[src/rtl/gpio_input_responder.sv]
// gpio_input_responder: memory-mapped GPIO input peripheral.
// Synchronises and debounces WIDTH pins, latches rising edges in sticky
// flags and answers bus reads with a one-cycle-latency response.
// Registers: +0 LEVEL (RO), +4 EDGE (read-clears, W1C), +8 MASK (optional).
// Optional feature macro: GPIO_INPUT_IRQ_EN adds the MASK register and irq.
module gpio_input_responder #(
  parameter logic [31:0] BASE_ADDR       = 32'h00000404,
  parameter int          WIDTH           = 8,
  parameter int          DEBOUNCE_CYCLES = 1024
) (
  input  logic             clk,
  input  logic             reset,
  input  logic [WIDTH-1:0] io_in,
  input  logic             bus_address_valid,
  input  logic [31:0]      bus_address_payload,
  input  logic             bus_write,
  input  logic [31:0]      bus_data_payload,
  output logic             rsp_valid,
  output logic [31:0]      rsp_payload
`ifdef GPIO_INPUT_IRQ_EN
  ,
  output logic             irq
`endif
);

  localparam logic [29:0] LEVEL_WORD = BASE_ADDR[31:2];
  localparam logic [29:0] EDGE_WORD  = BASE_ADDR[31:2] + 30'd1;
  localparam logic [15:0] CNT_MAX    = 16'(DEBOUNCE_CYCLES - 1);

  logic [WIDTH-1:0] s1;
  logic [WIDTH-1:0] s2;
  logic [WIDTH-1:0] db;
  logic [WIDTH-1:0] db_next;
  logic [WIDTH-1:0] rise;
  logic [15:0]      cnt      [WIDTH];
  logic [15:0]      cnt_next [WIDTH];
  logic [WIDTH-1:0] edge_flags;
  logic [WIDTH-1:0] edge_clr;
  logic [29:0]      word;
  logic             rd_req;
  logic             wr_req;
  logic             hit_level;
  logic             hit_edge;
  logic             read_hit;
  logic [31:0]      rd_data;
  logic             unused_bits;

  // Byte-lane bits are ignored and upper write-data bits have no storage.
  assign unused_bits = ^{bus_address_payload[1:0], bus_data_payload};

  assign word      = bus_address_payload[31:2];
  assign rd_req    = bus_address_valid & ~bus_write;
  assign wr_req    = bus_address_valid & bus_write;
  assign hit_level = (word == LEVEL_WORD);
  assign hit_edge  = (word == EDGE_WORD);

`ifdef GPIO_INPUT_IRQ_EN
  localparam logic [29:0] MASK_WORD = BASE_ADDR[31:2] + 30'd2;
  logic [WIDTH-1:0] mask;
  logic             hit_mask;
  assign hit_mask = (word == MASK_WORD);
  assign read_hit = rd_req & (hit_level | hit_edge | hit_mask);
`else
  assign read_hit = rd_req & (hit_level | hit_edge);
`endif

  // Two-flop synchroniser; the only logic that sees raw io_in.
  always_ff @(posedge clk) begin
    if (reset) begin
      s1 <= '0;
      s2 <= '0;
    end else begin
      s1 <= io_in;
      s2 <= s1;
    end
  end

  // Per-bit debounce: count consecutive disagreeing cycles, adopt on the last.
  always_comb begin
    db_next = db;
    rise    = '0;
    for (int i = 0; i < WIDTH; i++) begin
      cnt_next[i] = '0;
      if (s2[i] != db[i]) begin
        if (cnt[i] == CNT_MAX) begin
          db_next[i] = s2[i];
          rise[i]    = s2[i];
        end else begin
          cnt_next[i] = cnt[i] + 16'd1;
        end
      end
    end
  end

  // Debounced level and counters; reset discards any partial count.
  always_ff @(posedge clk) begin
    if (reset) begin
      db <= '0;
      for (int i = 0; i < WIDTH; i++) cnt[i] <= '0;
    end else begin
      db <= db_next;
      for (int i = 0; i < WIDTH; i++) cnt[i] <= cnt_next[i];
    end
  end

  // Clear sources for the edge flags: an EDGE read clears all, a write clears ones.
  always_comb begin
    edge_clr = '0;
    if (hit_edge && rd_req) edge_clr = '1;
    else if (hit_edge && wr_req) edge_clr = bus_data_payload[WIDTH-1:0];
  end

  // Sticky rising-edge flags; a new edge wins over a coincident clear.
  always_ff @(posedge clk) begin
    if (reset) edge_flags <= '0;
    else       edge_flags <= (edge_flags & ~edge_clr) | rise;
  end

  // Read mux over the current register contents, upper bits zero.
  always_comb begin
    rd_data = '0;
    if (hit_level) rd_data[WIDTH-1:0] = db;
    if (hit_edge)  rd_data[WIDTH-1:0] = edge_flags;
`ifdef GPIO_INPUT_IRQ_EN
    if (hit_mask)  rd_data[WIDTH-1:0] = mask;
`endif
  end

  // One-cycle response; payload holds its last value between responses.
  always_ff @(posedge clk) begin
    if (reset) begin
      rsp_valid   <= 1'b0;
      rsp_payload <= '0;
    end else begin
      rsp_valid <= read_hit;
      if (read_hit) rsp_payload <= rd_data;
    end
  end

`ifdef GPIO_INPUT_IRQ_EN
  // Interrupt mask register, read/write.
  always_ff @(posedge clk) begin
    if (reset)                    mask <= '0;
    else if (wr_req && hit_mask)  mask <= bus_data_payload[WIDTH-1:0];
  end

  // Registered interrupt from any unmasked pending edge.
  always_ff @(posedge clk) begin
    if (reset) irq <= 1'b0;
    else       irq <= |(edge_flags & mask);
  end
`endif

endmodule

[config.mk]
export PLATFORM = ihp-sg13g2
export DESIGN_NAME = gpio_input_responder
export DESIGN_NICKNAME = d
export VERILOG_FILES = /design/src/rtl/gpio_input_responder.sv
export SDC_FILE = /design/constraint.sdc
export NUM_CORES = 1
export LEC_CHECK = 0
export BUFFER_PORTS_ARGS = -buffer_cell sg13g2_buf_2
export CORE_ASPECT_RATIO = 0.6
export CORE_MARGIN = 17
export CORE_UTILIZATION = 30
export DETAILED_ROUTE_END_ITERATION = 8
export PLACE_DENSITY = 0.46
export SLEW_MARGIN = 0
export SYNTH_ARGS = -nofsm -noshare
export SYNTH_HDL_FRONTEND = slang
export SYNTH_SLANG_ARGS = --single-unit
[constraint.sdc]
create_clock -name clk -period 1.65 [get_ports clk]
set_clock_uncertainty 0.2 [all_clocks]
set_input_delay 0.4125 -clock clk [delete_from_list [all_inputs] [get_ports clk]]
set_output_delay 0.4125 -clock clk [all_outputs]
set_load 0.005 [all_outputs]
# Word-level counts from Yosys, hierarchy flattened
# Memory sizes are Yosys's and may differ from the RTL's.
# Cells that the tools add are included.
word_totals:
  word_cells: 113
  mem_count: 1
  out_inout_bits: 33
  reg_bits: 41
  mem_bits_rw: 128
classes:
  muxes: 47
  n_eq_ne: 18
  addsub: 8
  n_reduce_logical: 10
  bitwise: 16
mem_list:
  columns: ["memory", "words", "word_bits", "rd", "rd_ports_with_merged_regs", "write_ports", "line", "source"]
  rows:
  - ["cnt", 8, 16, 8, 0, 8, "35", "logic [15:0] cnt [WIDTH];"]
ops:
  columns: ["cell", "count"]
  rows:
  - ["$mux 16", 24]
  - ["$add 16x1->16 const B", 8]
  - ["$eq 16x10->1 const B", 8]
  - ["$eq 30x9->1 const B", 2]
  - ["$mux 8", 4]
  - ["$mux 1", 19]
  - ["$reduce_and 2->1", 8]
  - ["$or 1x1->1", 9]
  - ["$and 8x8->8", 1]
  - ["$ne 1x1->1", 8]
  - ["$not 8->8", 1]
  - ["$or 8x8->8", 1]
  - ["$and 1x1->1", 3]
  - ["$logic_and 1x1->1", 2]
  - ["$not 1->1", 1]

# Depth between registers and ports, before layout
# Gate-level depths: netlist of run 1.
depth:
  ltp_word: 7
  mapped_depth: 8
  mapped_depth_nobuf: 5

# Least setup slack after synthesis of run 1
# No wires, ideal clock.
synth_path:
  kind: "in2reg"
  from: "in bus_address_payload[22]"
  to: "reg rsp_payload[4]"
  slack_ns: 0.069
  arrival_time_ns: 1.246
  cell_stages: 6
  path_buffers: 1
  cell_sequence: "nor4_1 > nand4_1 > or4_1 > buf_2 > nor2_2 > a221oi_1"
synth_between:
  elab_chain_cells: 3
  elab_cells_between_ends: 6
  classes_between: "eq/ne (2); mux (2); bitwise (2)"
synth_lines:
  columns: ["item", "line", "source"]
  rows:
  - ["start, declared", "15", "input logic [31:0] bus_address_payload,"]
  - ["$eq 30x9->1 (on tied branches)", "54, 55", null]
  - ["$mux 8 / $or 1x1->1 (equally long branches)", "122, 64", null]
  - ["$mux 8 / $and 1x1->1 (equally long branches)", "123, 64", null]
  - ["end signal, assigned", "136", "if (read_hit) rsp_payload <= rd_data;"]
  - ["end, declared", "19", "output logic [31:0] rsp_payload"]
# Parallel ways exist; a longest one is shown, timed or not.
# A chain may end at the register's enable or synchronous reset.

# Worst setup path after layout of run 1
layout_path:
  from: "in bus_address_payload[22]"
  to: "reg rsp_payload[1]"
# The elaborated chain is that of the path after synthesis.

==> impl_metrics.json, run 1 <==
{
  "outcome": "complete, but fails checks",
  "failed_checks": "max-fanout violations",
  "diodes": 0,
  "synthMostInstantiatedCell": "dfrbpq_1",
  "fillers": 3019,
  "grt_pass1_vias": 6166,
  "drv_slew": 0,
  "viasPerCell": 4.94,
  "p_per_area_mw_per_mm2": 614,
  "pre_cts_slack_ns": -0.194,
  "initial_core_util_pct": 30.4,
  "nNetsFinal": 1217,
  "cts_setup_buffers": 0,
  "wl_metal2_um": 10900,
  "cts.sinks": 169,
  "holdBufCountCts": 0,
  "use_metal4_pct": 0,
  "postSynthCellCount": 839,
  "dp.cells": 1090,
  "crit_path_top_delay_cell": "nor4_1",
  "pwr-share-comb_pct": 1.7,
  "grt_usage_pct": 4.82,
  "post-dp-hpwl_um": 17700,
  "cp_max_fo": 3,
  "setup_viol": 0,
  "period_share_pct": 92.8,
  "ant_nets": 0,
  "ir_drop_uv": 14500,
  "yosysWarnings": 1,
  "areaGrowthSynthToFinish_pct": 28.6,
  "metal3WireLength_um": 12100,
  "p_int_mw": 9.97,
  "slew_headroom_pct": 87.6,
  "htreeDepth": 5,
  "switching_share_pct": 14.8,
  "path_class": "input pin to register",
  "dieWidth_um": 321,
  "post-route-drc-count": 0,
  "numPortBuffers": 58,
  "die_h_um": 206,
  "power_mw": 11.7,
  "fmax_ghz": 0.653,
  "globalplace.congestion": 0.459,
  "wirelength_um": 23200,
  "vias": 5676,
  "cts_root_buf": "buf_16",
  "utilization_pct": 39.1,
  "cpPeakStageDelay_ns": 0.24,
  "grt_pass1_wl_um": 36900,
  "cts_tree": "built",
  "grt.overflow.total": 0,
  "clk_pin_slew_ns": 0.02,
  "yosys-top-cells-area": "dfrbpq_1 (56%), nor2_1 (7.5%), xor2_1 (6.7%), xnor2_1 (5.8%), nand2_1 (2.8%)",
  "cts_buffers": 49,
  "rsz0062_at_grt": "false",
  "cp_cell_sequence": "buf_2 -> nor4_1 -> nand4_1 -> nor4_1 -> o21ai_1 -> buf_2 -> a221oi_1",
  "required_ns": 1.59,
  "synth_top_area_share_pct": 55.9,
  "post_cts_resized": 0,
  "syn_area_mm2": 0.0148,
  "ctsLongestPathBuffers": 3,
  "power_switching_mw": 1.73,
  "worstHoldPathType": "register to register",
  "cp_top_family": "simple AND/OR/NAND/NOR gates",
  "layout_min_cycle_time_ns": 1.53,
  "arrival_ns": 1.48,
  "wl_per_cell_um": 20.2,
  "drv_fanout": 1,
  "use_metal2_pct": 9.88,
  "worst_pin_slew_ns": 0.311,
  "layout_setup_ws_ns": 0.119,
  "clock_latency_ns": 0.29,
  "synthFlopType": "dfrbpq_1",
  "taps": 0,
  "crit_buf_inv": 2,
  "p_leak_nw": 1950,
  "cp-start-kind": "input pin",
  "fp.coreArea_mm2": 0.0487,
  "layout.cells.non_filler": 1148,
  "yosysUniqueCellTypes": 35,
  "synth.avg_cell_area_um2": 17.7,
  "fp-row-count": 45,
  "firstDrtPassIters": 4,
  "yosysSeqAreaShare_pct": 55.9,
  "drt-initial-drc-count": 217,
  "synth_common_cells": "dfrbpq_1 (169), nor2_1 (153), xor2_1 (68)",
  "grt.busiest_layer": "Metal2",
  "dieArea_mm2": 0.0662,
  "post-synth-top-area-cell": "dfrbpq_1",
  "finalSetupTns_ns": 0,
  "end_kind": "register",
  "pwr-share-clk_pct": 50.6,
  "dr_wl_metal4_um": 181,
  "drive_above_1_share_pct": 11.7,
  "finalHoldViolCount": 0,
  "io-pin-count": 109,
  "ys_ff_latch": 169,
  "cap_violations": 0,
  "antenna_found_initial": 0,
  "grtUsagemetal3_pct": 9.38,
  "grt_max_degree": 17,
  "seqPwrFrac_pct": 47.8
}
[cells in the final DEF, fill, tap and decap left out, drive strengths merged]
master / instances
nor4: 22
nand2: 59
nor3: 27
o21ai: 19
dfrbpq: 169
xor2: 68
tiehi: 169
or2: 2
inv: 41
nor2: 156
buf: 168
and3: 3
nand3b: 1
nand4: 33
mux2: 3
nand3: 26
and4: 3
or3: 1
and2: 13
or4: 5
nand2b: 27
xnor2: 59
nor2b: 36
tielo: 24
a221oi: 8
a21oi: 6
[layout make-up]
class / count / area, um^2 / area share [%]
clock buffer: 49 / 2220 / 11.7
clock inverter: 9 / 49.0 / 0.257
inverter: 32 / 174 / 0.914
multi-input combinational: 577 / 5870 / 30.8
sequential: 169 / 8280 / 43.4
tie: 193 / 1400 / 7.35
timing repair buffer: 119 / 1070 / 5.62
[cell families after synthesis]
group | count (synthesis) | share of synthesized area (%)
flops | 169 | 55.9
compound gates | 33 | 2.35
other cells | 2 | 0.0979
mux | 3 | 0.367
simple gates | 414 | 24.4
buf+inv | 91 | 4.48
xor+xnor | 127 | 12.4
[power groups by stage]
stage,registers (mW),logic [mW],clock network (mW)
CTS,5.59,0.193,6.01
floorplan,5.63,0.125,0
finish,5.59,0.195,5.92
detailed placement,5.63,0.193,0
global placement,5.63,0.194,0
global route,5.59,0.226,6.20
[layer usage]
| layer | vias to the layer above | part of all wire, % |
|---|---|---|
| Metal4 | 0 | 0.78 |
| Metal2 | 2380 | 47 |
| Metal1 | 3277 | - |
| Metal5 | - | 0 |
| Metal3 | 19 | 52 |
[path summary, 6_finish.rpt]
| path | slack (ns) | cells after the start | start | to |
|---|---|---|---|---|
| hold / removal | 0.05 | 1 | s1[2] | s2[2] |
| setup / recovery | 0.12 | 7 | bus_address_payload[22] | rsp_payload[1] |
| setup reg to reg | 0.18 | 5 | cnt[1][17] | cnt[1][31] |
| hold reg to reg | 0.05 | 1 | s1[2] | s2[2] |
[sequential cells by signal, summed over array words and instances (netlist names)]
register     cells
cnt            128
db               8
edge_flags       8
rsp_payload      8
rsp_valid        1
s1               8
s2               8
[metrics by stage]
stage | hold WS [ns] | instance area [um^2]
floorplan | 0.0464 | 16200
global placement | 0.0500 | 16800
detailed placement | 0.0492 | 16800
CTS | 0.0272 | 19100
global route | 0.0341 | 19100
finish | 0.0550 | 19100
No activity file was read; power rests on OpenSTA's default activity.
==> inputs of run 2 (changes only) <==
--- a/config.mk
+++ b/config.mk
@@ -11,6 +11,7 @@
 export CORE_UTILIZATION = 30
 export DETAILED_ROUTE_END_ITERATION = 8
 export PLACE_DENSITY = 0.46
+export SETUP_SLACK_MARGIN = 0.2
 export SLEW_MARGIN = 0
 export SYNTH_ARGS = -nofsm -noshare
 export SYNTH_HDL_FRONTEND = slang
==> run 2 against run 1 <==
  * The flow still finishes with violations (max-fanout violations)
  * Sequential cell count unchanged
  * Power about the same
  * Register-to-register slack better by 0.09 ns
  * Sequential share of layout area down 1.1 points
  * Routed wire length up 4.0%
  * Cell count up 3.2%
  * Clock-buffer cell count unchanged
  * Combinational power up 7%
  * Global-route usage up 0.17 points
  * Critical endpoint is now edge_flags[6]
  * Largest cell class unchanged
==> impl_metrics.json, run 2 (same netlist as run 1, synthesis figures left out) <==
{
  "outcome": "complete, but fails checks",
  "failed_checks": "max-fanout violations",
  "cts_tree": "built",
  "pwr-share-clk_pct": 50.5,
  "nNetsFinal": 1254,
  "largest_reg_flops": 128,
  "crit_buf_inv": 3,
  "clock_latency_ns": 0.30,
  "cp_max_fo": 4,
  "required_ns": 1.62,
  "drv_slew": 0,
  "final_cell_mix": "tiehi (169), dfrbpq_1 (155), nor2_1 (150)",
  "end_kind": "register",
  "globalplace.congestion": 0.460,
  "seqPwrFrac_pct": 47.8,
  "post-route-drc-count": 0,
  "antenna_found_initial": 0,
  "grt.overflow.total": 0,
  "finalHoldViolCount": 0,
  "worstHoldPathType": "register to register",
  "power_switching_mw": 1.73,
  "cp-start-kind": "input pin",
  "ir_drop_uv": 29500,
  "numPortBuffers": 58,
  "cts.sinks": 169,
  "p_int_mw": 9.98,
  "dieArea_mm2": 0.0662,
  "dieWidth_um": 321,
  "firstDrtPassIters": 4,
  "p_leak_nw": 1920,
  "multi_input_area_mm2": 0.00599,
  "utilization_pct": 40.3,
  "pwr-share-comb_pct": 1.8,
  "period_share_pct": 87.2,
  "vias": 5808,
  "die_h_um": 206,
  "drv_fanout": 1,
  "setup_viol": 0,
  "fp-row-count": 45,
  "cp_cell_sequence": "buf_16 -> nor4_2 -> nand4_1 -> buf_1 -> or4_1 -> buf_4 -> nor3_1 -> o21ai_1",
  "clk_pin_slew_ns": 0.02,
  "slew_headroom_pct": 91.4,
  "cpPeakStageDelay_ns": 0.22,
  "ant_nets": 0,
  "dr_wl_metal4_um": 30,
  "rsz0062_at_grt": "true",
  "finish.instance_area_mm2": 0.0196,
  "switching_share_pct": 14.8,
  "cp_top_family": "simple AND/OR/NAND/NOR gates",
  "htreeDepth": 5,
  "drive_above_1_share_pct": 16.5,
  "holdBufCountCts": 0,
  "ctsLongestPathBuffers": 3,
  "finalSetupTns_ns": 0,
  "initial_core_util_pct": 30.4,
  "seqCellArea_mm2": 0.00830,
  "cts_root_buf": "buf_16",
  "viasPerCell": 4.90,
  "final_common_cell": "tiehi",
  "wirelength_um": 24100,
  "cap_violations": 0,
  "drt-initial-drc-count": 163,
  "r2r_cells": 6,
  "fmax_ghz": 0.695,
  "post-dp-hpwl_um": 17900,
  "crit_path_top_delay_cell": "or4_1",
  "grt_usage_pct": 4.99,
  "grt_pass1_vias": 6307,
  "p_per_area_mw_per_mm2": 597,
  "grt_max_degree": 17,
  "taps": 0,
  "path_class": "input pin to register",
  "top_register": "cnt",
  "fillers": 3064,
  "fp.coreArea_mm2": 0.0487,
  "worst_pin_slew_ns": 0.217,
  "hold_depth": 1,
  "metal3WireLength_um": 12100,
  "cts_buffers": 49,
  "place_area_mm2": 0.0168,
  "wl_per_cell_um": 20.3,
  "diodes": 0,
  "io-pin-count": 109,
  "wl_metal2_um": 12000,
  "arrival_ns": 1.41,
  "grt_pass1_wl_um": 38500,
  "areaGrowthSynthToFinish_pct": 32.4,
  "layout_min_cycle_time_ns": 1.44,
  "path_depth": 8
}
## run 2: cell count changes in the layout (fill, tap and decap cells not counted), sizes merged
cell  before  now
buf      168  205
## run 2: power by group through the flow
stage,clock (mW),sequential [mW],combinational [mW]
floorplan,0,5.63,0.125
global placement,0,5.63,0.195
detailed placement,0,5.63,0.194
CTS,6.02,5.59,0.196
global route,6.22,5.59,0.238
finish,5.91,5.59,0.208
## run 2: timing repair
action                                  CTS  global route
endpoints found under the hold margin     0             0
gates resized for setup                   7            44
setup buffers                            14            28
cloned                                    0             0
endpoints found under the setup margin   83           128
pin swaps                                 8            34
## run 2: layout make-up
type,instances,area share (%)
Sequential cell,169,42.3
Tie cell,193,7.14
Clock buffer,49,11.3
Clock inverter,9,0.250
Multi-Input combinational cell,577,30.5
Inverter,32,0.887
Timing Repair Buffer,156,7.61
## run 2: worst paths after layout
path | startpoint | to | slack [ns]
worst min-delay path | s1[6] | s2[6] | 0.06
worst max-delay path | bus_address_payload[13] | edge_flags[6] | 0.21
worst min register to register | s1[6] | s2[6] | 0.06
worst max register to register | cnt[1][0] | cnt[1][15] | 0.27
## run 2: routing by layer
layer,share of wire [%],GRT usage (%)
Metal2,50,10.5
Metal3,50,9.50
Metal4,0.12,0
Metal5,0,0
## run 2: worst register-to-register path, delay by kind of cell (launching register included)
kind | cells | stage delay (ns)
buf+inv | 1 | 0.12
flops | 1 | 0.22
xor+xnor | 1 | 0.14
simple gates | 4 | 0.60
## run 2: through the flow
step           total power [mW]  instances  hold slack, ns  worst slack, ns
2_1_floorplan              5.75       1030          0.0464            0.129
3_3_place_gp               5.82       1085          0.0494           -0.126
3_5_place_dp               5.82       1085          0.0492           -0.145
4_1_cts                    11.8       1157          0.0379            0.201
5_1_grt                    12.1       1185          0.0148            0.132
6_report                   11.7       1185          0.0557            0.211
